The PDK used here is IHP SG13G2 with a modified .lib file: the timing, capacitance and power values were changed, while the .lef, .gds and wire RC files are unchanged. All results below are for the modified .lib, and differ from what the original PDK gives.

### src/rtl/sccb_cfg_sequencer_if.sv
// Request/response bundle between the configuration sequencer and the shared I2C master core.
// The sequencer holds the request fields steady while req is high; the core answers with a one-cycle done pulse.
interface sccb_cfg_sequencer_if;
  logic       req;
  logic       rw;
  logic [7:0] dev;
  logic [7:0] regAddr;
  logic [7:0] wdata;
  logic       done;
  logic       nack;
  logic [7:0] rdata;

  modport master (
    output req, rw, dev, regAddr, wdata,
    input  done, nack, rdata
  );

  modport slave (
    input  req, rw, dev, regAddr, wdata,
    output done, nack, rdata
  );
endinterface

### src/rtl/sccb_cfg_sequencer.sv
// Walks the camera register LUT and issues one SCCB transaction per entry: reads for the ID entries, writes for the rest.
// Covers the power-up delay, the wait after a sensor soft reset, NACK retries and the ID check.
module sccb_cfg_sequencer #(
  parameter logic [19:0] INIT_DELAY = 20'd1000000,
  parameter logic [19:0] RESET_WAIT = 20'd50000,
  parameter logic [7:0]  READ_NUM   = 8'd2,
  parameter logic [2:0]  MAX_RETRY  = 3'd3,
  parameter logic [7:0]  DEV_ADDR   = 8'h42
) (
  input  logic                        clk_i,
  input  logic                        rst_i,
  input  logic                        cfg_restart_i,
  output logic [7:0]                  lut_index_o,
  input  logic [15:0]                 lut_data_i,
  input  logic [7:0]                  lut_size_i,
  sccb_cfg_sequencer_if.master        bus,
  output logic                        cfg_done_o,
  output logic                        cfg_error_o,
  output logic                        id_mismatch_o
);

  typedef enum logic [2:0] {
    INIT, LOAD, ISSUE, XFER, RWAIT, NEXT, DONE, ERROR
  } state_t;

  state_t      state_q, state_d;
  logic [7:0]  lutIndex_q, lutIndex_d;
  logic        req_q, req_d;
  logic        rw_q, rw_d;
  logic [7:0]  dev_q, dev_d;
  logic [7:0]  reg_q, reg_d;
  logic [7:0]  wdata_q, wdata_d;
  logic        done_q, done_d;
  logic        error_q, error_d;
  logic        mismatch_q, mismatch_d;
  logic [19:0] delayCnt_q, delayCnt_d;
  logic [2:0]  retryCnt_q, retryCnt_d;
  logic        issueRead;

  assign issueRead = (lutIndex_q < READ_NUM);

  always_ff @(posedge clk_i) begin
    if (rst_i) begin
      state_q    <= INIT;
      lutIndex_q <= '0;
      req_q      <= 1'b0;
      rw_q       <= 1'b0;
      dev_q      <= DEV_ADDR;
      reg_q      <= '0;
      wdata_q    <= '0;
      done_q     <= 1'b0;
      error_q    <= 1'b0;
      mismatch_q <= 1'b0;
      delayCnt_q <= '0;
      retryCnt_q <= '0;
    end else begin
      state_q    <= state_d;
      lutIndex_q <= lutIndex_d;
      req_q      <= req_d;
      rw_q       <= rw_d;
      dev_q      <= dev_d;
      reg_q      <= reg_d;
      wdata_q    <= wdata_d;
      done_q     <= done_d;
      error_q    <= error_d;
      mismatch_q <= mismatch_d;
      delayCnt_q <= delayCnt_d;
      retryCnt_q <= retryCnt_d;
    end
  end

  always_comb begin
    state_d    = state_q;
    lutIndex_d = lutIndex_q;
    req_d      = req_q;
    rw_d       = rw_q;
    dev_d      = dev_q;
    reg_d      = reg_q;
    wdata_d    = wdata_q;
    done_d     = done_q;
    error_d    = error_q;
    mismatch_d = mismatch_q;
    delayCnt_d = delayCnt_q;
    retryCnt_d = retryCnt_q;

    unique case (state_q)
      INIT: begin
        if (delayCnt_q == INIT_DELAY - 20'd1) begin
          delayCnt_d = '0;
          if (lut_size_i == 8'd0) begin
            state_d = DONE;
            done_d  = 1'b1;
          end else begin
            state_d = LOAD;
          end
        end else begin
          delayCnt_d = delayCnt_q + 20'd1;
        end
      end
      LOAD: state_d = ISSUE;
      ISSUE: begin
        reg_d   = lut_data_i[15:8];
        wdata_d = lut_data_i[7:0];
        rw_d    = issueRead;
        dev_d   = DEV_ADDR | {7'd0, issueRead};
        req_d   = 1'b1;
        state_d = XFER;
      end
      XFER: begin
        // A response is only acted on here; a stray done seen in any other state is dropped.
        if (bus.done) begin
          req_d = 1'b0;
          if (bus.nack) begin
            if (retryCnt_q < MAX_RETRY) begin
              retryCnt_d = retryCnt_q + 3'd1;
              state_d    = ISSUE;
            end else begin
              state_d = ERROR;
              error_d = 1'b1;
            end
          end else begin
            retryCnt_d = '0;
            if (rw_q) begin
              if (bus.rdata != wdata_q) mismatch_d = 1'b1;
              state_d = NEXT;
            end else if (reg_q == 8'h12 && wdata_q[7]) begin
              state_d = RWAIT;
            end else begin
              state_d = NEXT;
            end
          end
        end
      end
      RWAIT: begin
        if (delayCnt_q == RESET_WAIT - 20'd1) begin
          delayCnt_d = '0;
          state_d    = NEXT;
        end else begin
          delayCnt_d = delayCnt_q + 20'd1;
        end
      end
      NEXT: begin
        if (lutIndex_q == lut_size_i - 8'd1) begin
          state_d = DONE;
          done_d  = 1'b1;
        end else begin
          lutIndex_d = lutIndex_q + 8'd1;
          state_d    = LOAD;
        end
      end
      DONE:    done_d  = 1'b1;
      ERROR:   error_d = 1'b1;
      default: state_d = INIT;
    endcase

    // Restart overrides whatever the walk was doing; an in-flight byte is left to the master to finish.
    if (cfg_restart_i) begin
      state_d    = INIT;
      delayCnt_d = '0;
      retryCnt_d = '0;
      lutIndex_d = '0;
      done_d     = 1'b0;
      error_d    = 1'b0;
      mismatch_d = 1'b0;
      req_d      = 1'b0;
    end
  end

  assign lut_index_o   = lutIndex_q;
  assign bus.req       = req_q;
  assign bus.rw        = rw_q;
  assign bus.dev       = dev_q;
  assign bus.regAddr   = reg_q;
  assign bus.wdata     = wdata_q;
  assign cfg_done_o    = done_q;
  assign cfg_error_o   = error_q;
  assign id_mismatch_o = mismatch_q;

endmodule
### src/flat_wrapper.sv
// flat-port wrapper written by rule: the top's interface ports become plain ports
module sccb_cfg_sequencer_flat 
#(
  parameter logic [19:0] INIT_DELAY = 20'd1000000,
  parameter logic [19:0] RESET_WAIT = 20'd50000,
  parameter logic [7:0]  READ_NUM   = 8'd2,
  parameter logic [2:0]  MAX_RETRY  = 3'd3,
  parameter logic [7:0]  DEV_ADDR   = 8'h42
)
  (clk_i, rst_i, cfg_restart_i, lut_index_o, lut_data_i, lut_size_i, cfg_done_o, cfg_error_o, id_mismatch_o, bus_req, bus_rw, bus_dev, bus_regAddr, bus_wdata, bus_done, bus_nack, bus_rdata);
  sccb_cfg_sequencer_if bus_i ();
  input  logic clk_i;
  input  logic rst_i;
  input  logic cfg_restart_i;
  output logic [7:0] lut_index_o;
  input  logic [15:0] lut_data_i;
  input  logic [7:0] lut_size_i;
  output logic cfg_done_o;
  output logic cfg_error_o;
  output logic id_mismatch_o;
  output wire logic [$bits(bus_i.req)-1:0] bus_req;
  output wire logic [$bits(bus_i.rw)-1:0] bus_rw;
  output wire logic [$bits(bus_i.dev)-1:0] bus_dev;
  output wire logic [$bits(bus_i.regAddr)-1:0] bus_regAddr;
  output wire logic [$bits(bus_i.wdata)-1:0] bus_wdata;
  input wire logic [$bits(bus_i.done)-1:0] bus_done;
  input wire logic [$bits(bus_i.nack)-1:0] bus_nack;
  input wire logic [$bits(bus_i.rdata)-1:0] bus_rdata;
  assign bus_req = bus_i.req;
  assign bus_rw = bus_i.rw;
  assign bus_dev = bus_i.dev;
  assign bus_regAddr = bus_i.regAddr;
  assign bus_wdata = bus_i.wdata;
  assign bus_i.done = bus_done;
  assign bus_i.nack = bus_nack;
  assign bus_i.rdata = bus_rdata;
  sccb_cfg_sequencer #(.INIT_DELAY(INIT_DELAY), .RESET_WAIT(RESET_WAIT), .READ_NUM(READ_NUM), .MAX_RETRY(MAX_RETRY), .DEV_ADDR(DEV_ADDR)) u_core (.clk_i(clk_i), .rst_i(rst_i), .cfg_restart_i(cfg_restart_i), .lut_index_o(lut_index_o), .lut_data_i(lut_data_i), .lut_size_i(lut_size_i), .bus(bus_i), .cfg_done_o(cfg_done_o), .cfg_error_o(cfg_error_o), .id_mismatch_o(id_mismatch_o));
endmodule
### config.mk
export PLATFORM = ihp-sg13g2
export DESIGN_NAME = sccb_cfg_sequencer_flat
export DESIGN_NICKNAME = d
export VERILOG_FILES = /design/src/rtl/sccb_cfg_sequencer_if.sv /design/src/rtl/sccb_cfg_sequencer.sv /design/src/flat_wrapper.sv
export SDC_FILE = /design/constraint.sdc
export NUM_CORES = 1
export LEC_CHECK = 0
export BUFFER_PORTS_ARGS = -buffer_cell sg13g2_buf_2
export CAP_MARGIN = 10
export CORE_MARGIN = 22
export CORE_UTILIZATION = 50
export CTS_BUF_LIST = sg13g2_buf_16
export CTS_CLUSTER_DIAMETER = 120
export DETAILED_ROUTE_END_ITERATION = 12
export LIB_FILES = /design/modified/sg13g2_stdcell_typ_1p20V_25C.lib
export PLACE_DENSITY = 0.86
export SYNTH_ARGS = -nofsm -noshare
export SYNTH_HDL_FRONTEND = slang
export SYNTH_SLANG_ARGS = --single-unit
### constraint.sdc
create_clock -name clk_i -period 0.85 [get_ports clk_i]
set_input_delay 0.0425 -clock clk_i [delete_from_list [all_inputs] [get_ports clk_i]]
set_output_delay 0.0425 -clock clk_i [all_outputs]
set_load 0.05 [all_outputs]
### ihp-sg13g2_excerpts/config.mk
# Some lines of ihp-sg13g2/config.mk
# A value set with ?= is a default, which the design's own settings replace.
export DONT_USE_CELLS += \
sg13g2_lgcp_1 \
sg13g2_sighold \
sg13g2_slgcp_1 \
sg13g2_dfrbp_2
export CORE_MARGIN ?= 17.5
export PLACE_DENSITY ?= 0.65
export MIN_ROUTING_LAYER    ?= Metal2
export MAX_ROUTING_LAYER    ?= Metal5
### ihp-sg13g2_excerpts/tech.lef
# Some lines of ihp-sg13g2/lef/sg13g2_tech.lef
LAYER Metal2
  TYPE ROUTING ;
  DIRECTION VERTICAL ;
  PITCH 0.48 ;
  WIDTH 0.20 ;
END Metal2
LAYER Metal3
  TYPE ROUTING ;
  DIRECTION HORIZONTAL ;
  PITCH 0.42 ;
  WIDTH 0.20 ;
END Metal3
LAYER Metal4
  TYPE ROUTING ;
  DIRECTION VERTICAL ;
  PITCH 0.48 ;
  WIDTH 0.20 ;
END Metal4
LAYER Metal5
  TYPE ROUTING ;
  DIRECTION HORIZONTAL ;
  PITCH 0.42 ;
  WIDTH 0.20 ;
END Metal5
# Some lines of ihp-sg13g2/lef/sg13g2_stdcell.lef
SITE CoreSite
  CLASS CORE ;
  SIZE 0.48 BY 3.78 ;
END CoreSite
### ihp-sg13g2_excerpts/setRC.tcl
# Some lines of ihp-sg13g2/setRC.tcl
# Resistance in kohm and capacitance in pF, per um of wire. Final timing uses extracted values instead.
set_layer_rc -layer Metal2 -resistance 2.53519E-03 -capacitance 1.69121E-04
set_layer_rc -layer Metal3 -resistance 1.54329E-03 -capacitance 1.82832E-04
set_layer_rc -layer Metal4 -resistance 6.31424E-04 -capacitance 1.66454E-04
set_layer_rc -layer Metal5 -resistance 6.84051E-04 -capacitance 8.57431E-05
set_wire_rc -signal -resistance 2.07259E-03 -capacitance 1.73072E-04
set_wire_rc -clock -resistance 2.48603E-03 -capacitance 1.44812E-04
### ihp-sg13g2_excerpts/modified/cells.lib
/* modified .lib: these are not the original PDK's values */
/* Excerpt of the modified library that the flow read. Cells: for some kinds of gate, the type with
   the most instances after synthesis of run 1. It also covers part of the worst setup path after
   synthesis of run 1. Delay tables are given for some arcs of that path, cut to the rows and
   columns near its slews and loads. Where several tables fit an arc's edges, the slowest sets its
   delay; tables that set no delay on this path are left out. The other tables are samples, cut to
   their first index points. Everything else is left out. */
/* /design/modified/sg13g2_stdcell_typ_1p20V_25C.lib (modified) */
library (sg13g2_stdcell_typ_1p20V_25C) {
  delay_model : table_lookup;
  capacitive_load_unit (1,pf);
  leakage_power_unit : "1pW";
  time_unit : "1ns";
  voltage_unit : "1V";
  nom_voltage : 1.2;
  power_lut_template (POWER_7x7ds1) {
    variable_1 : input_transition_time;
    variable_2 : total_output_net_capacitance;
  }
  lu_table_template (TIMING_DELAY_7x7ds1) {
    variable_1 : input_net_transition;
    variable_2 : total_output_net_capacitance;
  }
  power_lut_template (passive_POWER_7x1ds1) {
    variable_1 : input_transition_time;
  }
  cell (sg13g2_a21oi_1) {
    area : 9.072;
    cell_leakage_power : 61.8176;
    pin (Y) {
      direction : "output";
      function : "!((A1*A2)+B1)";
      internal_power () {
        related_pin : "B1";
        rise_power (POWER_7x7ds1) {
          index_1 ("0.0186, 0.0966");
          index_2 ("0.001, 0.0234, 0.039");
          values ( \
            "0.00149925, 0.00179838, 0.00177079", \
            "0.00145951, 0.00163201, 0.00166412" \
          );
        }
      }
    }
    pin (A1) {
      direction : "input";
      capacitance : 0.00217002;
      rise_capacitance : 0.00214986;
      fall_capacitance : 0.00219018;
    }
    pin (A2) {
      direction : "input";
      capacitance : 0.00219563;
      rise_capacitance : 0.00222899;
      fall_capacitance : 0.00216228;
    }
    pin (B1) {
      direction : "input";
      capacitance : 0.00207237;
      rise_capacitance : 0.00212314;
      fall_capacitance : 0.00202161;
    }
  }
  cell (sg13g2_a221oi_1) {
    area : 14.5152;
    pin (Y) {
      direction : "output";
      function : "!((A1*A2)+(B1*B2)+C1)";
      timing () {
        related_pin : "B1";
        timing_sense : negative_unate;
        timing_type : combinational;
        when : "(A1 * !A2 * B2 * !C1)";
        cell_rise (TIMING_DELAY_7x7ds1) {
          index_1 ("0.0186, 0.0966");
          index_2 ("0.001, 0.0234");
          values ( \
            "0.0782572, 0.24291", \
            "0.100126, 0.267279" \
          );
        }
      }
    }
    pin (A1) {
      direction : "input";
      capacitance : 0.00213592;
      rise_capacitance : 0.0021177;
      fall_capacitance : 0.00215413;
    }
    pin (A2) {
      direction : "input";
      capacitance : 0.00216178;
      rise_capacitance : 0.00219655;
      fall_capacitance : 0.00212702;
    }
    pin (B1) {
      direction : "input";
      capacitance : 0.00210566;
      rise_capacitance : 0.00209967;
      fall_capacitance : 0.00211165;
    }
    pin (B2) {
      direction : "input";
      capacitance : 0.00217482;
      rise_capacitance : 0.00222138;
      fall_capacitance : 0.00212828;
    }
    pin (C1) {
      direction : "input";
      capacitance : 0.00205625;
      rise_capacitance : 0.00211203;
      fall_capacitance : 0.00200047;
    }
  }
  cell (sg13g2_and2_1) {
    area : 9.072;
    cell_leakage_power : 52.2918;
    pin (X) {
      direction : "output";
      function : "(A*B)";
    }
    pin (A) {
      direction : "input";
      capacitance : 0.00205947;
      rise_capacitance : 0.00206094;
      fall_capacitance : 0.002058;
    }
    pin (B) {
      direction : "input";
      capacitance : 0.00205426;
      rise_capacitance : 0.0020975;
      fall_capacitance : 0.00201102;
    }
  }
  cell (sg13g2_and3_1) {
    area : 12.7008;
    pin (X) {
      direction : "output";
      function : "(A*B*C)";
      timing () {
        related_pin : "C";
        timing_sense : positive_unate;
        timing_type : combinational;
        cell_rise (TIMING_DELAY_7x7ds1) {
          index_1 ("0.0966, 0.174, 0.3294");
          index_2 ("0.001, 0.0234");
          values ( \
            "0.10956, 0.172649", \
            "0.126807, 0.191106", \
            "0.153118, 0.219898" \
          );
        }
      }
    }
    pin (A) {
      direction : "input";
      capacitance : 0.00205393;
      rise_capacitance : 0.00204817;
      fall_capacitance : 0.00205969;
    }
    pin (B) {
      direction : "input";
      capacitance : 0.00203667;
      rise_capacitance : 0.00207079;
      fall_capacitance : 0.00200255;
    }
    pin (C) {
      direction : "input";
      capacitance : 0.00204321;
      rise_capacitance : 0.00208705;
      fall_capacitance : 0.00199936;
    }
  }
  cell (sg13g2_buf_1) {
    area : 7.2576;
    cell_leakage_power : 60.6744;
    pin (X) {
      direction : "output";
      function : "A";
    }
    pin (A) {
      direction : "input";
      capacitance : 0.00165227;
      rise_capacitance : 0.00167369;
      fall_capacitance : 0.00163086;
    }
  }
  cell (sg13g2_buf_2) {
    area : 9.072;
    pin (X) {
      direction : "output";
      function : "A";
      timing () {
        related_pin : "A";
        timing_sense : positive_unate;
        timing_type : combinational;
        cell_rise (TIMING_DELAY_7x7ds1) {
          index_1 ("0.0966, 0.174");
          index_2 ("0.001, 0.0468");
          values ( \
            "0.0757418, 0.133426", \
            "0.0953637, 0.154247" \
          );
        }
      }
    }
    pin (A) {
      direction : "input";
      capacitance : 0.00191206;
      rise_capacitance : 0.00194399;
      fall_capacitance : 0.00188013;
    }
  }
  cell (sg13g2_dfrbpq_1) {
    area : 48.9888;
    cell_leakage_power : 357.361;
    pin (Q) {
      direction : "output";
      function : "IQ";
      timing () {
        related_pin : "CLK";
        timing_sense : non_unate;
        timing_type : rising_edge;
        cell_rise (TIMING_DELAY_7x7ds1) {
          index_1 ("0.0186, 0.0966");
          index_2 ("0.0648, 0.108, 0.18");
          values ( \
            "0.202045, 0.27377, 0.393277", \
            "0.224788, 0.29656, 0.416143" \
          );
        }
      }
    }
    pin (CLK) {
      direction : "input";
      capacitance : 0.00296356;
      rise_capacitance : 0.0031772;
      fall_capacitance : 0.0027143;
      internal_power () {
        rise_power (passive_POWER_7x1ds1) {
          index_1 ("0.0186, 0.0966");
          values ( \
            "0.00718042, 0.00692933" \
          );
        }
      }
    }
    pin (D) {
      direction : "input";
      capacitance : 0.00151899;
      rise_capacitance : 0.0015082;
      fall_capacitance : 0.0015298;
    }
    pin (RESET_B) {
      direction : "input";
      capacitance : 0.00544273;
      rise_capacitance : 0.00545335;
      fall_capacitance : 0.00543387;
    }
    ff (IQ,IQN) {
      clear : "RESET_B'";
      clocked_on : "CLK";
      next_state : "D";
    }
  }
  cell (sg13g2_inv_1) {
    area : 5.4432;
    cell_leakage_power : 48.5125;
    pin (Y) {
      direction : "output";
      function : "!(A)";
      timing () {
        related_pin : "A";
        timing_sense : negative_unate;
        timing_type : combinational;
        cell_rise (TIMING_DELAY_7x7ds1) {
          index_1 ("0.0186, 0.0966, 0.174");
          index_2 ("0.001, 0.0234");
          values ( \
            "0.0141896, 0.0585789", \
            "0.027485, 0.0878915", \
            "0.0341269, 0.111111" \
          );
        }
      }
    }
    pin (A) {
      direction : "input";
      capacitance : 0.0030395;
      rise_capacitance : 0.00309435;
      fall_capacitance : 0.00298465;
    }
  }
  cell (sg13g2_mux2_1) {
    area : 18.144;
    cell_leakage_power : 140.413;
    pin (X) {
      direction : "output";
      function : "(!S*A0)+(S*A1)";
      timing () {
        related_pin : "A0";
        timing_sense : positive_unate;
        timing_type : combinational;
        cell_rise (TIMING_DELAY_7x7ds1) {
          index_1 ("0.0186, 0.0966, 0.174");
          index_2 ("0.001, 0.0234");
          values ( \
            "0.0482127, 0.0913093", \
            "0.0698852, 0.113185", \
            "0.0846331, 0.128478" \
          );
        }
      }
    }
    pin (A0) {
      direction : "input";
      capacitance : 0.00258591;
      rise_capacitance : 0.0026254;
      fall_capacitance : 0.00254641;
    }
    pin (A1) {
      direction : "input";
      capacitance : 0.00268269;
      rise_capacitance : 0.00272202;
      fall_capacitance : 0.00264336;
    }
    pin (S) {
      direction : "input";
      capacitance : 0.00469679;
      rise_capacitance : 0.00473983;
      fall_capacitance : 0.00465375;
    }
  }
  cell (sg13g2_nand2_1) {
    area : 7.2576;
    cell_leakage_power : 47.1224;
    pin (Y) {
      direction : "output";
      function : "!(A*B)";
      internal_power () {
        related_pin : "B";
        rise_power (POWER_7x7ds1) {
          index_1 ("0.0186, 0.0966, 0.174");
          index_2 ("0.001, 0.0234, 0.039");
          values ( \
            "0.00172634, 0.00185691, 0.00183506", \
            "0.00159133, 0.00173643, 0.00174103", \
            "0.00169429, 0.00168186, 0.0017147" \
          );
        }
      }
    }
    pin (A) {
      direction : "input";
      capacitance : 0.00271277;
      rise_capacitance : 0.00275198;
      fall_capacitance : 0.00267357;
    }
    pin (B) {
      direction : "input";
      capacitance : 0.00279943;
      rise_capacitance : 0.00291027;
      fall_capacitance : 0.00268859;
    }
  }
  cell (sg13g2_nand3_1) {
    area : 9.072;
    pin (Y) {
      direction : "output";
      function : "!(A*B*C)";
      timing () {
        related_pin : "C";
        timing_sense : negative_unate;
        timing_type : combinational;
        cell_fall (TIMING_DELAY_7x7ds1) {
          index_1 ("0.0186, 0.0966");
          index_2 ("0.001, 0.0234, 0.039");
          values ( \
            "0.0400058, 0.134759, 0.19981", \
            "0.058025, 0.156634, 0.222034" \
          );
        }
      }
    }
    pin (A) {
      direction : "input";
      capacitance : 0.00270698;
      rise_capacitance : 0.0027408;
      fall_capacitance : 0.00267317;
    }
    pin (B) {
      direction : "input";
      capacitance : 0.00282892;
      rise_capacitance : 0.00292802;
      fall_capacitance : 0.00272983;
    }
    pin (C) {
      direction : "input";
      capacitance : 0.00280042;
      rise_capacitance : 0.00291423;
      fall_capacitance : 0.0026866;
    }
  }
  cell (sg13g2_nor2_1) {
    area : 7.2576;
    cell_leakage_power : 52.2418;
    pin (Y) {
      direction : "output";
      function : "!(A+B)";
      timing () {
        related_pin : "A";
        timing_sense : negative_unate;
        timing_type : combinational;
        cell_rise (TIMING_DELAY_7x7ds1) {
          index_1 ("0.0186, 0.0966, 0.174");
          index_2 ("0.001, 0.0234, 0.039");
          values ( \
            "0.0356557, 0.146979, 0.223292", \
            "0.055769, 0.173434, 0.250003", \
            "0.0666978, 0.196517, 0.274062" \
          );
        }
      }
    }
    pin (A) {
      direction : "input";
      capacitance : 0.00237173;
      rise_capacitance : 0.0023495;
      fall_capacitance : 0.00239396;
    }
    pin (B) {
      direction : "input";
      capacitance : 0.00227687;
      rise_capacitance : 0.00233436;
      fall_capacitance : 0.00221937;
    }
  }
  cell (sg13g2_o21ai_1) {
    area : 9.072;
    cell_leakage_power : 50.656;
    pin (Y) {
      direction : "output";
      function : "!((A1+A2)*B1)";
      timing () {
        related_pin : "A1";
        timing_sense : negative_unate;
        timing_type : combinational;
        cell_fall (TIMING_DELAY_7x7ds1) {
          index_1 ("0.0186, 0.0966");
          index_2 ("0.001, 0.0234, 0.039");
          values ( \
            "0.0375376, 0.114521, 0.166938", \
            "0.0593019, 0.14301, 0.195805" \
          );
        }
      }
    }
    pin (A1) {
      direction : "input";
      capacitance : 0.00256238;
      rise_capacitance : 0.00263278;
      fall_capacitance : 0.00249198;
    }
    pin (A2) {
      direction : "input";
      capacitance : 0.00253886;
      rise_capacitance : 0.00268093;
      fall_capacitance : 0.00239678;
    }
    pin (B1) {
      direction : "input";
      capacitance : 0.00243932;
      rise_capacitance : 0.00250771;
      fall_capacitance : 0.00237093;
    }
  }
  cell (sg13g2_or3_1) {
    area : 12.7008;
    cell_leakage_power : 82.9076;
    pin (X) {
      direction : "output";
      function : "(A+B+C)";
      timing () {
        related_pin : "A";
        timing_sense : positive_unate;
        timing_type : combinational;
        cell_rise (TIMING_DELAY_7x7ds1) {
          index_1 ("0.0186, 0.0966");
          index_2 ("0.001, 0.0234");
          values ( \
            "0.0671387, 0.137485", \
            "0.10966, 0.180416" \
          );
        }
      }
    }
    pin (A) {
      direction : "input";
      capacitance : 0.00256829;
      rise_capacitance : 0.00257876;
      fall_capacitance : 0.00255782;
    }
    pin (B) {
      direction : "input";
      capacitance : 0.00250235;
      rise_capacitance : 0.00253874;
      fall_capacitance : 0.00246597;
    }
    pin (C) {
      direction : "input";
      capacitance : 0.00237905;
      rise_capacitance : 0.0024744;
      fall_capacitance : 0.00228371;
    }
  }
  cell (sg13g2_tiehi) {
    area : 7.2576;
    cell_leakage_power : 46.4529;
    pin (L_HI) {
      direction : "output";
      function : "1";
    }
  }
  cell (sg13g2_xnor2_1) {
    area : 14.5152;
    pin (Y) {
      direction : "output";
      function : "!(A^B)";
      timing () {
        related_pin : "A";
        timing_sense : positive_unate;
        timing_type : combinational;
        when : "B";
        cell_rise (TIMING_DELAY_7x7ds1) {
          index_1 ("0.0966, 0.174");
          index_2 ("0.001, 0.0234");
          values ( \
            "0.105988, 0.17633", \
            "0.127607, 0.199083" \
          );
        }
      }
    }
    pin (A) {
      direction : "input";
      capacitance : 0.00556557;
      rise_capacitance : 0.00559843;
      fall_capacitance : 0.00553271;
    }
    pin (B) {
      direction : "input";
      capacitance : 0.00503743;
      rise_capacitance : 0.00505851;
      fall_capacitance : 0.00501634;
    }
  }
  cell (sg13g2_xor2_1) {
    area : 14.5152;
    cell_leakage_power : 75.775;
    pin (X) {
      direction : "output";
      function : "(A^B)";
    }
    pin (A) {
      direction : "input";
      capacitance : 0.00568782;
      rise_capacitance : 0.00575551;
      fall_capacitance : 0.00562011;
    }
    pin (B) {
      direction : "input";
      capacitance : 0.00508425;
      rise_capacitance : 0.0051646;
      fall_capacitance : 0.00500391;
    }
  }
}
Results with the modified .lib:
The excerpt's cells in the synthesized netlist of run 1

Cells by type:

| cell type        | count | area of all instances (µm²) |
|---|---|---|
| nand2_1          | 62    | 450.0 |
| dfrbpq_1         | 55    | 2694.4 |
| a21oi_1          | 47    | 426.4 |
| nor2_1           | 30    | 217.7 |
| buf_1            | 23    | 166.9 |
| nand3_1          | 20    | 181.4 |
| xor2_1           | 17    | 246.8 |
| o21ai_1          | 15    | 136.1 |
| inv_1            | 14    | 76.2 |
| and2_1           | 13    | 117.9 |
| mux2_1           | 9     | 163.3 |
| xnor2_1          | 8     | 116.1 |
| or3_1            | 6     | 76.2 |
| a221oi_1         | 5     | 72.6 |
| buf_2            | 5     | 45.4 |
| and3_1           | 3     | 38.1 |
| tiehi            | 1     | 7.3 |
| other types (14) | 66    | 714.8 |
| total            | 399   | 5947.5 |

Cell delays on the worst setup path before layout of run 1

OpenSTA, ideal clock, no wires.

Kind: flip-flop to flip-flop
Launch clock arrival: 0.0000 ns

Arcs:

| cell type | arc      | transitions  | input slew (ns) | fanout | output load (pF) | cell delay (ns) | arrival at the output (ns) |
|---|---|---|---|---|---|---|---|
| dfrbpq_1  | CLK to Q | rise to rise | 0.0000          | 7      | 0.0682           | 0.2022          | 0.2022 |
| xnor2_1   | A to Y   | rise to rise | 0.1696          | 3      | 0.0073           | 0.1465          | 0.3487 |
| and3_1    | C to X   | rise to rise | 0.1054          | 1      | 0.0026           | 0.1161          | 0.4648 |
| o21ai_1   | A1 to Y  | rise to fall | 0.0262          | 1      | 0.0021           | 0.0435          | 0.5084 |
| a221oi_1  | B1 to Y  | fall to rise | 0.0288          | 2      | 0.0040           | 0.1032          | 0.6115 |
| buf_2     | A to X   | rise to rise | 0.0985          | 10     | 0.0235           | 0.1046          | 0.7161 |
| nand3_1   | C to Y   | rise to fall | 0.0493          | 2      | 0.0043           | 0.0614          | 0.7775 |
| a221oi_1  | B2 to Y  | fall to rise | 0.0464          | 1      | 0.0015           | 0.1002          | 0.8777 |

Arrival time: 0.8777 ns
Data required time: 0.7700 ns
Slack: -0.1076 ns

Results with the modified .lib:
==> results of run 1 <==
[layer usage]
metal	global-route usage	routed length, µm	vias up
Metal1	-	-	1762
Metal2	0.2283	7925	1519
Metal3	0.1040	5132	154
Metal4	0.002935	824	0
Metal5	0	0	-
[cells in the final DEF, fill, tap and decap left out, drive strengths merged, types with 9 or more instances in the layout]
cell type  synthesis  routed
buf               30     178
nand2             62      62
tiehi              1      57
dfrbpq            55      55
a21oi             47      47
nor2              30      30
inv               14      20
nand3             20      20
xor2              17      17
o21ai             15      15
and2              13      13
nor2b             10      10
mux2               9       9
nor4               9       9
[timing repair]
action	CTS	global route
setup buffers	11	7
hold buffers	0	0
setup endpoints to repair	21	37
pin swaps	10	13
gates resized for setup	20	21
[registers in the layout, indices dropped and copies added (netlist names)]
signal	flops
u_core.state_q	3
u_core.bus.wdata	8
u_core.id_mismatch_o	1
u_core.lut_index_o	8
u_core.bus.req	1
u_core.bus.regAddr	8
u_core.retryCnt_q	3
u_core.cfg_error_o	1
u_core.bus.rw	1
u_core.cfg_done_o	1
u_core.delayCnt_q	20
[worst reg2reg max path: stages (launching register included)]
cell      delay, ns
dfrbpq_2       0.11
xnor2_1        0.13
buf_1          0.08
nor3_2         0.06
o21ai_1        0.05
a221oi_1       0.11
buf_2          0.11
buf_8          0.07
a21oi_2        0.05
mux2_1         0.09
[stage by stage]
stage | area (µm²) | setup TNS [ns]
3_3_place_gp | 7394 | -1.678
2_1_floorplan | 6392 | -0.2199
6_report | 8228 | -0.8132
3_5_place_dp | 7394 | -2.238
5_1_grt | 8228 | -1.919
4_1_cts | 8058 | -0.3515
[report_power, final]
part / switching [mW] / internal [mW]
registers: 0.000876 / 2.29
logic: 0.157 / 0.110
clock network: 0.735 / 1.54
total: 0.893 / 3.93
[path summary, 6_finish.rpt]
path / startpoint / end / slack, ns
setup / recovery: u_core.lut_index_o[5]$_SDFFE_PP0P_ / u_core.lut_index_o[7]$_SDFFE_PP0P_ / -0.07
hold / removal: rst_i / u_core.bus.wdata[2]$_SDFFE_PP0P_ / 0.04
setup reg to reg: u_core.lut_index_o[5]$_SDFFE_PP0P_ / u_core.lut_index_o[7]$_SDFFE_PP0P_ / -0.07
hold reg to reg: u_core.id_mismatch_o$_SDFFE_PP0P_ / u_core.id_mismatch_o$_SDFFE_PP0P_ / 0.18
[cell type report]
cell class	count	area, µm²
clock buffer	9	408.2
clock inverter	6	32.66
fill	515	3304
inverter	14	76.20
multi-input combinational	298	3055
sequential	55	2702
tie	62	450.0
timing repair buffer	169	1504
[logic make-up (layout without fill, tap and decap cells)]
logic type,Yosys count,after routing
other,2,62
muxes,9,9
and+or+nand+nor,189,189
buffers and inverters,44,198
AOI/OAI and AO/OA,75,75
DFF,55,55
xor gates and xnor gates,25,25
==> load_flow_metrics.sql, run 1 <==
INSERT INTO impl_metrics (metric_group, metric, value, unit) VALUES
('outcome', 'status', 'finished, violations left', ''),
('outcome', 'violations', 'negative setup slack', ''),
('detailed_routing', 'drc_errors', '0', ''),
('synth', 'synth_seq_cells', '55', ''),
('global_routing', 'antenna_found_initial', '0', ''),
('critical_path', 'startpoint_type', 'flip-flop', ''),
('synth', 'post_synth_inst_count', '399', ''),
('finish', 'diodes', '0', ''),
('clock_network', 'clk-insertion-delay-late', '0.12', 'ns'),
('critical_path', 'setup.worst_path.class', 'reg2reg', ''),
('place', 'globalplace.congestion', '0.5686', ''),
('floorplan', 'die-height', '153.1', 'µm'),
('clock_network', 'inserted_clock_buffers', '9', ''),
('timing', 'worst_slew_margin_rel', '0.9441', ''),
('timing', 'final_cycle_utilization_of_the_critical_path', '1.084', ''),
('synth', 'post_synth_num_cell_types', '31', ''),
('floorplan', 'design.core.area', '0.01153', 'mm²'),
('synth', 'synth-seq-area-share', '0.4530', ''),
('timing', 'grt_setup_unrepaired', 'yes', ''),
('global_routing', 'grt_first_pass_wirelength', '21540', 'µm'),
('floorplan', 'std_cell_rows', '28', ''),
('power_and_ir_drop', 'total_leakage_power', '187.5', 'nW'),
('finish', 'drive_above_1_share', '0.2137', ''),
('timing', 'post-route-worst-setup-slack', '-0.07142', 'ns'),
('critical_path', 'timing.critical_path.to_type', 'flip-flop', ''),
('synth', 'synth-xor-area-share', '0.06101', ''),
('synth', 'synthTopCellsByArea', 'dfrbpq_1, nand2_1, a21oi_1', ''),
('floorplan', 'initial_core_util', '0.5157', ''),
('critical_path', 'worst_r2r_path_depth', '9', ''),
('synth', 'dominant_combinational_cell_family_by_area_after_synthesis', 'simple AND/OR/NAND/NOR gates', ''),
('critical_path', 'worstPathCellList', 'xnor2_1 > buf_1 > nor3_2 > o21ai_1 > a221oi_1 > buf_2 > buf_8 > a21oi_2 > mux2_1', ''),
('detailed_routing', 'firstDrtPassIters', '4', ''),
('global_routing', 'grt_max_degree', '9', ''),
('detailed_routing', 'wl_per_cell', '22.65', 'µm'),
('synth', 'synth_top_area_share', '0.4530', ''),
('detailed_routing', 'route.detailed.vias_per_inst', '5.604', ''),
('critical_path', 'path_max_fanout', '5', ''),
('place', 'place.detailed.instances', '580', ''),
('critical_path', 'cpMaxStageDelayCell', 'xnor2_1', ''),
('synth', 'ys_warn_count', '1', ''),
('timing', 'timing_worst_slew_pin_value', '0.1401', 'ns'),
('synth', 'mappedNetlistArea', '0.005948', 'mm²'),
('finish', 'instances_no_fill', '613', ''),
('place', 'post-place-ws', '-0.2116', 'ns'),
('timing', 'finalClockSkew', '0.004596', 'ns'),
('detailed_routing', 'wl', '13880', 'µm'),
('flow_run', 'drv_cap', '0', ''),
('power_and_ir_drop', 'vdd.ir_drop.worst', '10410', 'µV'),
('finish', 'num-nets-final', '646', ''),
('critical_path', 'cp_data_required_time', '0.90', 'ns'),
('timing', 'setup_viol', '18', ''),
('critical_path', 'largest_stage_delay_worst_path', '0.13', 'ns'),
('power_and_ir_drop', 'power.total', '4.828', 'mW'),
('synth', 'mux_cell_area_share_after_synthesis', '0.02746', ''),
('clock_network', 'tritoncts', 'done', ''),
('timing', 'final_max_slew_viols', '0', ''),
('detailed_routing', 'via_count', '3435', ''),
('clock_network', 'cts_root_buf', 'buf_16', ''),
('critical_path', 'critical_path_arrival', '0.97', 'ns'),
('clock_network', 'clock_sinks', '55', ''),
('global_routing', 'grtUsageTotal', '0.07981', ''),
('synth', 'synthesis.area_per_instance', '14.91', 'µm²'),
('place', 'numPortBuffers', '66', ''),
('finish', 'post-route-util', '0.7135', ''),
('floorplan', 'top_level_ports', '74', ''),
('synth', 'synth_commonest_cells', 'nand2_1, dfrbpq_1, a21oi_1, nor2_1, buf_1', ''),
('finish', 'area_growth_syn_to_layout', '38.35', '%'),
('floorplan', 'die_w', '153.1', 'µm'),
('global_routing', 'first_global_vias', '3339', ''),
('timing', 'hold_ws', '0.04413', 'ns'),
('clock_network', 'cts.path.max_buffers', '2', '');
No activity file was read; power rests on OpenSTA's default activity.
==> run 2: changes to the inputs <==
--- a/config.mk
+++ b/config.mk
@@ -8,12 +8,12 @@
 export BUFFER_PORTS_ARGS = -buffer_cell sg13g2_buf_2
 export CAP_MARGIN = 10
 export CORE_MARGIN = 22
-export CORE_UTILIZATION = 50
-export CTS_BUF_LIST = sg13g2_buf_16
+export CORE_UTILIZATION = 51
+export CTS_BUF_LIST = sg13g2_buf_2
 export CTS_CLUSTER_DIAMETER = 120
 export DETAILED_ROUTE_END_ITERATION = 12
 export LIB_FILES = /design/modified/sg13g2_stdcell_typ_1p20V_25C.lib
-export PLACE_DENSITY = 0.86
+export PLACE_DENSITY = 0.88
 export SYNTH_ARGS = -nofsm -noshare
 export SYNTH_HDL_FRONTEND = slang
 export SYNTH_SLANG_ARGS = --single-unit
Results with the modified .lib:
==> run 2 against run 1 <==
Against the previous run:
- the run still ends with negative setup slack unresolved
- final area is 1.8% lower
- sequential share of layout area rose by 0.59 points
- first-iteration DRC count is 15% higher
==> load_flow_metrics.sql, run 2 (synthesis results as in run 1) <==
INSERT INTO impl_metrics (metric_group, metric, value, unit) VALUES
('clock_network', 'cts_root_buf', 'buf_2', ''),
('finish', 'drive_above_1_share', '0.2045', ''),
('global_routing', 'grt_max_degree', '9', ''),
('power_and_ir_drop', 'power.density_cell_area', '425.8', 'mW/mm²'),
('timing', 'setup_viol', '23', ''),
('critical_path', 'critical_path.most_common_cell', 'a221oi_1', ''),
('finish', 'final_common_cell', 'buf_2', ''),
('timing', 'timing_worst_slew_pin_value', '0.1915', 'ns'),
('clock_network', 'cts.path.max_buffers', '2', ''),
('detailed_routing', 'ant_nets', '0', ''),
('detailed_routing', 'via_count', '3498', ''),
('timing', 'finalClockSkew', '0.01145', 'ns'),
('critical_path', 'cpMaxStageDelayCell', 'a221oi_1', ''),
('finish', 'diodes', '0', ''),
('timing', 'timing.fmax', '1078', 'MHz'),
('finish', 'final_cell_mix', 'buf_2, buf_1, nand2_1', ''),
('timing', 'final_max_slew_viols', '0', ''),
('floorplan', 'die-height', '152.0', 'µm'),
('detailed_routing', 'drc_errors', '0', ''),
('global_routing', 'grt_first_pass_wirelength', '22380', 'µm'),
('global_routing', 'grt_overflow', '0', ''),
('critical_path', 'timing.critical_path.to_type', 'flip-flop', ''),
('clock_network', 'clock_sinks', '55', ''),
('outcome', 'status', 'finished, violations left', ''),
('critical_path', 'critPathTopFamily', 'compound AO/OA/AOI/OAI gates', ''),
('critical_path', 'critical_path_buf_inv_count', '2', ''),
('place', 'hpwlAfterDp', '10690', 'µm'),
('critical_path', 'startpoint_type', 'flip-flop', ''),
('timing', 'drv_fanout', '0', ''),
('finish', 'num-nets-final', '659', ''),
('global_routing', 'first_global_vias', '3423', ''),
('finish', 'top_register', 'u_core.delayCnt_q', ''),
('floorplan', 'design.die.area', '0.02310', 'mm²'),
('floorplan', 'std_cell_rows', '28', ''),
('clock_network', 'clkSlewWorstSetupHoldPaths', '0.08', 'ns'),
('global_routing', 'grtUsageTotal', '0.08433', ''),
('critical_path', 'largest_stage_delay_worst_path', '0.14', 'ns'),
('critical_path', 'cp_data_required_time', '0.97', 'ns'),
('timing', 'worst_slew_margin_rel', '0.9236', ''),
('floorplan', 'num_tap_cells', '0', ''),
('outcome', 'violations', 'negative setup slack', ''),
('detailed_routing', 'wl_per_cell', '22.85', 'µm'),
('clock_network', 'inserted_clock_buffers', '9', ''),
('timing', 'final_cycle_utilization_of_the_critical_path', '1.091', ''),
('power_and_ir_drop', 'total_leakage_power', '180.5', 'nW'),
('clock_network', 'tritoncts', 'done', ''),
('detailed_routing', 'metal4RoutedLength', '622', 'µm'),
('detailed_routing', 'total_metal3_wirelength_after_detailed_routing', '5291', 'µm'),
('timing', 'post-route-worst-setup-slack', '-0.07749', 'ns'),
('detailed_routing', 'route.detailed.vias_per_inst', '5.588', ''),
('floorplan', 'top_level_ports', '74', ''),
('finish', 'area_growth_syn_to_layout', '35.81', '%'),
('critical_path', 'path_max_fanout', '6', ''),
('power_and_ir_drop', 'vdd.ir_drop.worst', '5313', 'µV'),
('global_routing', 'antenna_found_initial', '0', ''),
('critical_path', 'setup.worst_path.class', 'reg2reg', ''),
('clock_network', 'clk-insertion-delay-late', '0.21', 'ns'),
('power_and_ir_drop', 'power.total', '3.440', 'mW'),
('place', 'globalplace.congestion', '0.5622', ''),
('timing', 'timing.final.hold_violations', '0', ''),
('critical_path', 'worstPathCellList', 'xnor2_1 > buf_1 > nor3_2 > o21ai_1 > a221oi_1 > buf_2 > a21o_1 > a221oi_1', ''),
('floorplan', 'initial_core_util', '0.5226', ''),
('timing', 'grt_setup_unrepaired', 'yes', ''),
('detailed_routing', 'drt_first_iter_violations', '253', ''),
('place', 'numPortBuffers', '66', ''),
('timing', 'setup_total_negative_slack', '-1.161', 'ns'),
('floorplan', 'die_w', '152.0', 'µm'),
('timing', 'min_period', '0.9275', 'ns'),
('finish', 'instances_no_fill', '626', ''),
('clock_network', 'cts_max_level', '3', ''),
('detailed_routing', 'wl', '14310', 'µm'),
('place', 'place.detailed.instances', '580', ''),
('floorplan', 'design.core.area', '0.01138', 'mm²'),
('hold_path', 'worstHoldPathType', 'in2reg', ''),
('place', 'post-place-ws', '-0.2114', 'ns'),
('finish', 'flip_flop_count_of_the_largest_register_all_copies_and_words_added', '20', ''),
('detailed_routing', 'firstDrtPassIters', '4', ''),
('critical_path', 'critical_path_arrival', '1.04', 'ns'),
('detailed_routing', 'metal2Wirelength', '8391', 'µm'),
('flow_run', 'drv_cap', '0', '');
[run 2: area by class of cell]
| cell class | instances | area [µm²] |
|---|---|---|
| fillers | 538 | 3302 |
| multi-input cells | 298 | 3041 |
| flip-flops and latches | 55 | 2700 |
| repair buffers | 182 | 1678 |
| tie cells | 62 | 450.0 |
| clock buffers | 14 | 127.0 |
| inverters | 14 | 76.20 |
| clock inverters | 1 | 5.443 |
[run 2: what timing repair did]
item / in CTS / in global routing
pin swaps: 17 / 10
setup buffers: 7 / 9
gates resized for setup: 17 / 20
setup endpoints to repair: 22 / 39
endpoints found under the hold margin: 17 / 0
hold buffers: 17 / 0
[run 2: worst reg2reg max path, delay by kind of cell, from the launching register on]
kind | cells | stage delay (ns)
AOI/OAI and AO/OA | 4 | 0.38
buffers and inverters | 2 | 0.19
DFF | 1 | 0.12
xor gates and xnor gates | 1 | 0.12
and+or+nand+nor | 1 | 0.02
[run 2: path summary, 6_finish.rpt]
path	startpoint	to	slack (ns)	depth (start not counted)
min reg2reg	u_core.cfg_done_o$_SDFFE_PP0P_	u_core.cfg_done_o$_SDFFE_PP0P_	0.18	2
max reg2reg	u_core.lut_index_o[5]$_SDFFE_PP0P_	u_core.state_q[0]$_SDFFE_PP0P_	-0.08	8
max	u_core.lut_index_o[5]$_SDFFE_PP0P_	u_core.state_q[0]$_SDFFE_PP0P_	-0.08	8
min	bus_done	u_core.bus.req$_SDFFE_PP0P_	0.04	4
[run 2: per-stage QoR]
stage                     instance area [µm²]  hold WS (ns)    util
final                                    8078       0.04331  0.7098
after global routing                     8078       0.01366  0.7098
after CTS                                7951       0.02202  0.6987
after detailed placement                 7383        0.1516  0.6488
after global placement                   7383        0.1512  0.6488
after floorplan                          6392        0.1118       -
[run 2: where the power goes]
| group | total, mW | switching (mW) | internal (mW) |
|---|---|---|---|
| Combinational | 0.299 | 0.163 | 0.136 |
| Clock | 0.884 | 0.561 | 0.323 |
| Sequential | 2.26 | 0.00121 | 2.26 |
[run 2: per-layer routing]
| metal | part of all wire | vias up | GRT usage |
|---|---|---|---|
| Metal3 | 0.37 | 114 | 0.1108 |
| Metal4 | 0.043 | 0 | 0.0003944 |
| Metal5 | 0 | - | 0 |
| Metal2 | 0.59 | 1600 | 0.2430 |
| Metal1 | - | 1784 | - |
==> run 3: changes to the inputs <==
--- a/config.mk
+++ b/config.mk
@@ -5,15 +5,16 @@
 export SDC_FILE = /design/constraint.sdc
 export NUM_CORES = 1
 export LEC_CHECK = 0
+export ABC_AREA = 1
 export BUFFER_PORTS_ARGS = -buffer_cell sg13g2_buf_2
 export CAP_MARGIN = 10
 export CORE_MARGIN = 22
-export CORE_UTILIZATION = 51
+export CORE_UTILIZATION = 52
 export CTS_BUF_LIST = sg13g2_buf_2
 export CTS_CLUSTER_DIAMETER = 120
 export DETAILED_ROUTE_END_ITERATION = 12
 export LIB_FILES = /design/modified/sg13g2_stdcell_typ_1p20V_25C.lib
-export PLACE_DENSITY = 0.88
+export PLACE_DENSITY = 0.89
 export SYNTH_ARGS = -nofsm -noshare
 export SYNTH_HDL_FRONTEND = slang
 export SYNTH_SLANG_ARGS = --single-unit
Results with the modified .lib:
==> run 3 against run 2 <==
Against the previous run:
- synthesized cell count increased by 14%
- fmax up 4.8%
- the run still ends with negative setup slack unresolved
- cell count grew 4.6%
- clock power increased by 4.1%
- sequential share of layout area rose by 0.69 points
- routed wire length rose by 4.7%
- combinational power is 9.4% higher
- synthesized area grew 1.5%
- sequential cell count stayed put
- die area decreased by 0.35%
- clock skew increased by 0.0055 ns
==> load_flow_metrics.sql, run 3 <==
INSERT INTO impl_metrics (metric_group, metric, value, unit) VALUES
('clock_network', 'inserted_clock_buffers', '9', ''),
('synth', 'synthesis.area_per_instance', '13.23', 'µm²'),
('clock_network', 'clk-insertion-delay-late', '0.21', 'ns'),
('timing', 'timing.final.hold_violations', '0', ''),
('floorplan', 'std_cell_rows', '28', ''),
('global_routing', 'grt_first_pass_wirelength', '22680', 'µm'),
('synth', 'post_synth_inst_count', '456', ''),
('timing', 'timing_worst_slew_pin_value', '0.1993', 'ns'),
('synth', 'top_cell_type_by_total_area_after_synthesis', 'dfrbpq_1', ''),
('detailed_routing', 'drt_first_iter_violations', '258', ''),
('synth', 'yosys_most_used_dff', 'dfrbpq_1', ''),
('floorplan', 'design.die.area', '0.02302', 'mm²'),
('detailed_routing', 'ant_nets', '0', ''),
('synth', 'synthTopCellsByArea', 'dfrbpq_1, nand2_1, inv_1', ''),
('synth', 'ys_warn_count', '1', ''),
('detailed_routing', 'via_count', '3718', ''),
('global_routing', 'antenna_found_initial', '0', ''),
('timing', 'final_max_slew_viols', '0', ''),
('outcome', 'violations', 'negative setup slack', ''),
('global_routing', 'grt_overflow', '0', ''),
('timing', 'timing.fmax', '1129', 'MHz'),
('floorplan', 'die_w', '151.7', 'µm'),
('floorplan', 'die-height', '151.7', 'µm'),
('floorplan', 'design.core.area', '0.01138', 'mm²'),
('timing', 'post-route-worst-setup-slack', '-0.03539', 'ns'),
('critical_path', 'path_max_fanout', '3', ''),
('clock_network', 'tritoncts', 'done', ''),
('hold_path', 'min_delay_path_depth', '4', ''),
('outcome', 'status', 'finished, violations left', ''),
('place', 'globalplace.congestion', '0.5510', ''),
('detailed_routing', 'metal4RoutedLength', '1226', 'µm'),
('detailed_routing', 'wl', '14970', 'µm'),
('finish', 'diodes', '0', ''),
('flow_run', 'drv_cap', '0', ''),
('detailed_routing', 'total_metal3_wirelength_after_detailed_routing', '5442', 'µm'),
('finish', 'num-nets-final', '687', ''),
('clock_network', 'cts_root_buf', 'buf_2', ''),
('detailed_routing', 'route.detailed.vias_per_inst', '5.676', ''),
('global_routing', 'first_global_vias', '3551', ''),
('timing', 'setup_viol', '3', ''),
('floorplan', 'num_tap_cells', '0', ''),
('timing', 'grt_setup_unrepaired', 'yes', ''),
('global_routing', 'grt_max_degree', '9', ''),
('finish', 'final_common_cell', 'buf_2', ''),
('timing', 'min_period', '0.8854', 'ns'),
('floorplan', 'initial_core_util', '0.5303', ''),
('synth', 'synth_commonest_cells', 'inv_1, nand2_1, dfrbpq_1, nor2_1', ''),
('synth', 'synth_seq_cells', '55', ''),
('critical_path', 'timing.critical_path.to_type', 'flip-flop', ''),
('finish', 'final_cell_mix', 'buf_2, inv_1, nand2_1', ''),
('critical_path', 'setup.worst_path.class', 'reg2reg', ''),
('timing', 'worst_slew_margin_rel', '0.9205', ''),
('clock_network', 'cts_max_level', '3', ''),
('finish', 'flip_flop_count_of_the_largest_register_all_copies_and_words_added', '20', ''),
('finish', 'postLayoutCellArea', '0.007942', 'mm²'),
('detailed_routing', 'drc_errors', '0', ''),
('finish', 'instances_no_fill', '655', ''),
('place', 'place.detailed.instances', '606', ''),
('hold_path', 'worstHoldPathType', 'in2reg', ''),
('finish', 'fillerInstances', '524', ''),
('power_and_ir_drop', 'total_leakage_power', '191.7', 'nW'),
('timing', 'finalClockSkew', '0.01693', 'ns'),
('finish', 'drive_above_1_share', '0.2260', ''),
('finish', 'top_register', 'u_core.delayCnt_q', ''),
('global_routing', 'grtUsageTotal', '0.08507', ''),
('synth', 'post-synth-top-count-cell', 'inv_1', ''),
('synth', 'synth_top_area_share', '0.4465', ''),
('power_and_ir_drop', 'vdd.ir_drop.worst', '5852', 'µV'),
('place', 'placed_cell_area', '0.007200', 'mm²'),
('timing', 'drv_fanout', '0', ''),
('timing', 'final_cycle_utilization_of_the_critical_path', '1.042', ''),
('clock_network', 'clock_sinks', '55', ''),
('synth', 'post_synth_num_cell_types', '31', ''),
('critical_path', 'critical_path_arrival', '1.02', 'ns'),
('floorplan', 'top_level_ports', '74', ''),
('place', 'numPortBuffers', '66', ''),
('synth', 'synth-seq-area-share', '0.4465', ''),
('power_and_ir_drop', 'power.total', '3.516', 'mW'),
('synth', 'mappedNetlistArea', '0.006035', 'mm²'),
('detailed_routing', 'wl_per_cell', '22.86', 'µm'),
('detailed_routing', 'firstDrtPassIters', '4', ''),
('clock_network', 'clkSlewWorstSetupHoldPaths', '0.07', 'ns'),
('clock_network', 'cts.path.max_buffers', '2', ''),
('critical_path', 'cp_data_required_time', '0.98', 'ns'),
('critical_path', 'startpoint_type', 'flip-flop', ''),
('detailed_routing', 'metal2Wirelength', '8293', 'µm'),
('place', 'hpwlAfterDp', '10320', 'µm'),
('power_and_ir_drop', 'power.density_cell_area', '442.8', 'mW/mm²'),
('finish', 'area_growth_syn_to_layout', '31.60', '%'),
('critical_path', 'worst_r2r_path_depth', '11', '');
run 3: cell types whose count changed in the layout (fill, tap and decap cells not counted), moves of 8 or more:
cell     delta
buf_2      -11
xor2_1     -12
mux2_1      -9
nand2_1    +10
nor2_2     +15
buf_1      -30
inv_1      +67
nand3_1    +17
and2_1     -11
nand2_2     +8
o21ai_1    +15
run 3: final timing paths:
kind	startpoint	end	slack, ns
worst max-delay path	u_core.delayCnt_q[2]$_SDFFE_PP0P_	u_core.delayCnt_q[15]$_SDFFE_PP0P_	-0.04
worst min-delay path	rst_i	u_core.bus.wdata[5]$_SDFFE_PP0P_	0.03
worst max register to register	u_core.delayCnt_q[2]$_SDFFE_PP0P_	u_core.delayCnt_q[15]$_SDFFE_PP0P_	-0.04
worst min register to register	u_core.retryCnt_q[2]$_SDFFE_PP0P_	u_core.retryCnt_q[2]$_SDFFE_PP0P_	0.18
run 3: per-layer routing:
metal	part of all wire	global-route usage	up-vias
Metal2	0.55	0.2354	1702
Metal4	0.082	0.01208	3
Metal5	0.00080	0	-
Metal3	0.36	0.1105	177
Metal1	-	-	1836
run 3: logic make-up (layout without fill, tap and decap cells):
logic type                Yosys count  in the layout  share of synthesized area
other                               2             62                   0.002405
buffers and inverters             102            241                     0.1055
xor gates and xnor gates           14             14                    0.03367
AOI/OAI and AO/OA                  80             80                     0.1311
and+or+nand+nor                   203            203                     0.2808
DFF                                55             55                     0.4465
run 3: layout make-up:
type                            instances  area [µm²]  share of cell area
Sequential cell                        55        2709              0.3411
Timing Repair Buffer                  141        1368              0.1723
Multi-Input combinational cell        297        2811              0.3539
Tie cell                               62       450.0             0.05666
Inverter                               84       462.7             0.05826
Clock buffer                           15       136.1             0.01714
Clock inverter                          1       5.443           0.0006854
run 3: power breakdown:
| group | total [mW] | internal [mW] | switching, mW |
|---|---|---|---|
| registers | 2.27 | 2.26 | 0.00672 |
| logic | 0.327 | 0.135 | 0.192 |
| clock network | 0.920 | 0.345 | 0.575 |
run 3: through the flow:
stage,worst slack (ns),utilization,hold WS (ns),TNS (ns)
after floorplan,0.002499,-,0.1083,0
after global placement,-0.01002,0.6327,0.1594,-0.06603
after detailed placement,-0.05749,0.6327,0.1627,-0.4010
after CTS,0.0006438,0.6773,0.008449,0
after global routing,-0.1139,0.6979,0.009192,-0.9221
final,-0.03539,0.6979,0.02728,-0.08875
run 3: what timing repair did:
item	in CTS	in global routing
hold endpoints to repair	17	0
hold buffers	18	0
pin swaps	5	17
setup buffers	7	8
endpoints found under the setup margin	2	34
gates resized for setup	8	43
run 3: worst max-delay path: stages (launching register included):
cell      delay [ns]
dfrbpq_2        0.13
nand2_2         0.03
nor2_2          0.05
nand4_1         0.12
buf_1           0.08
nor2b_2         0.05
nand4_1         0.10
buf_1           0.07
buf_1           0.06
nand2_1         0.02
nand3_1         0.05
a21oi_1         0.06
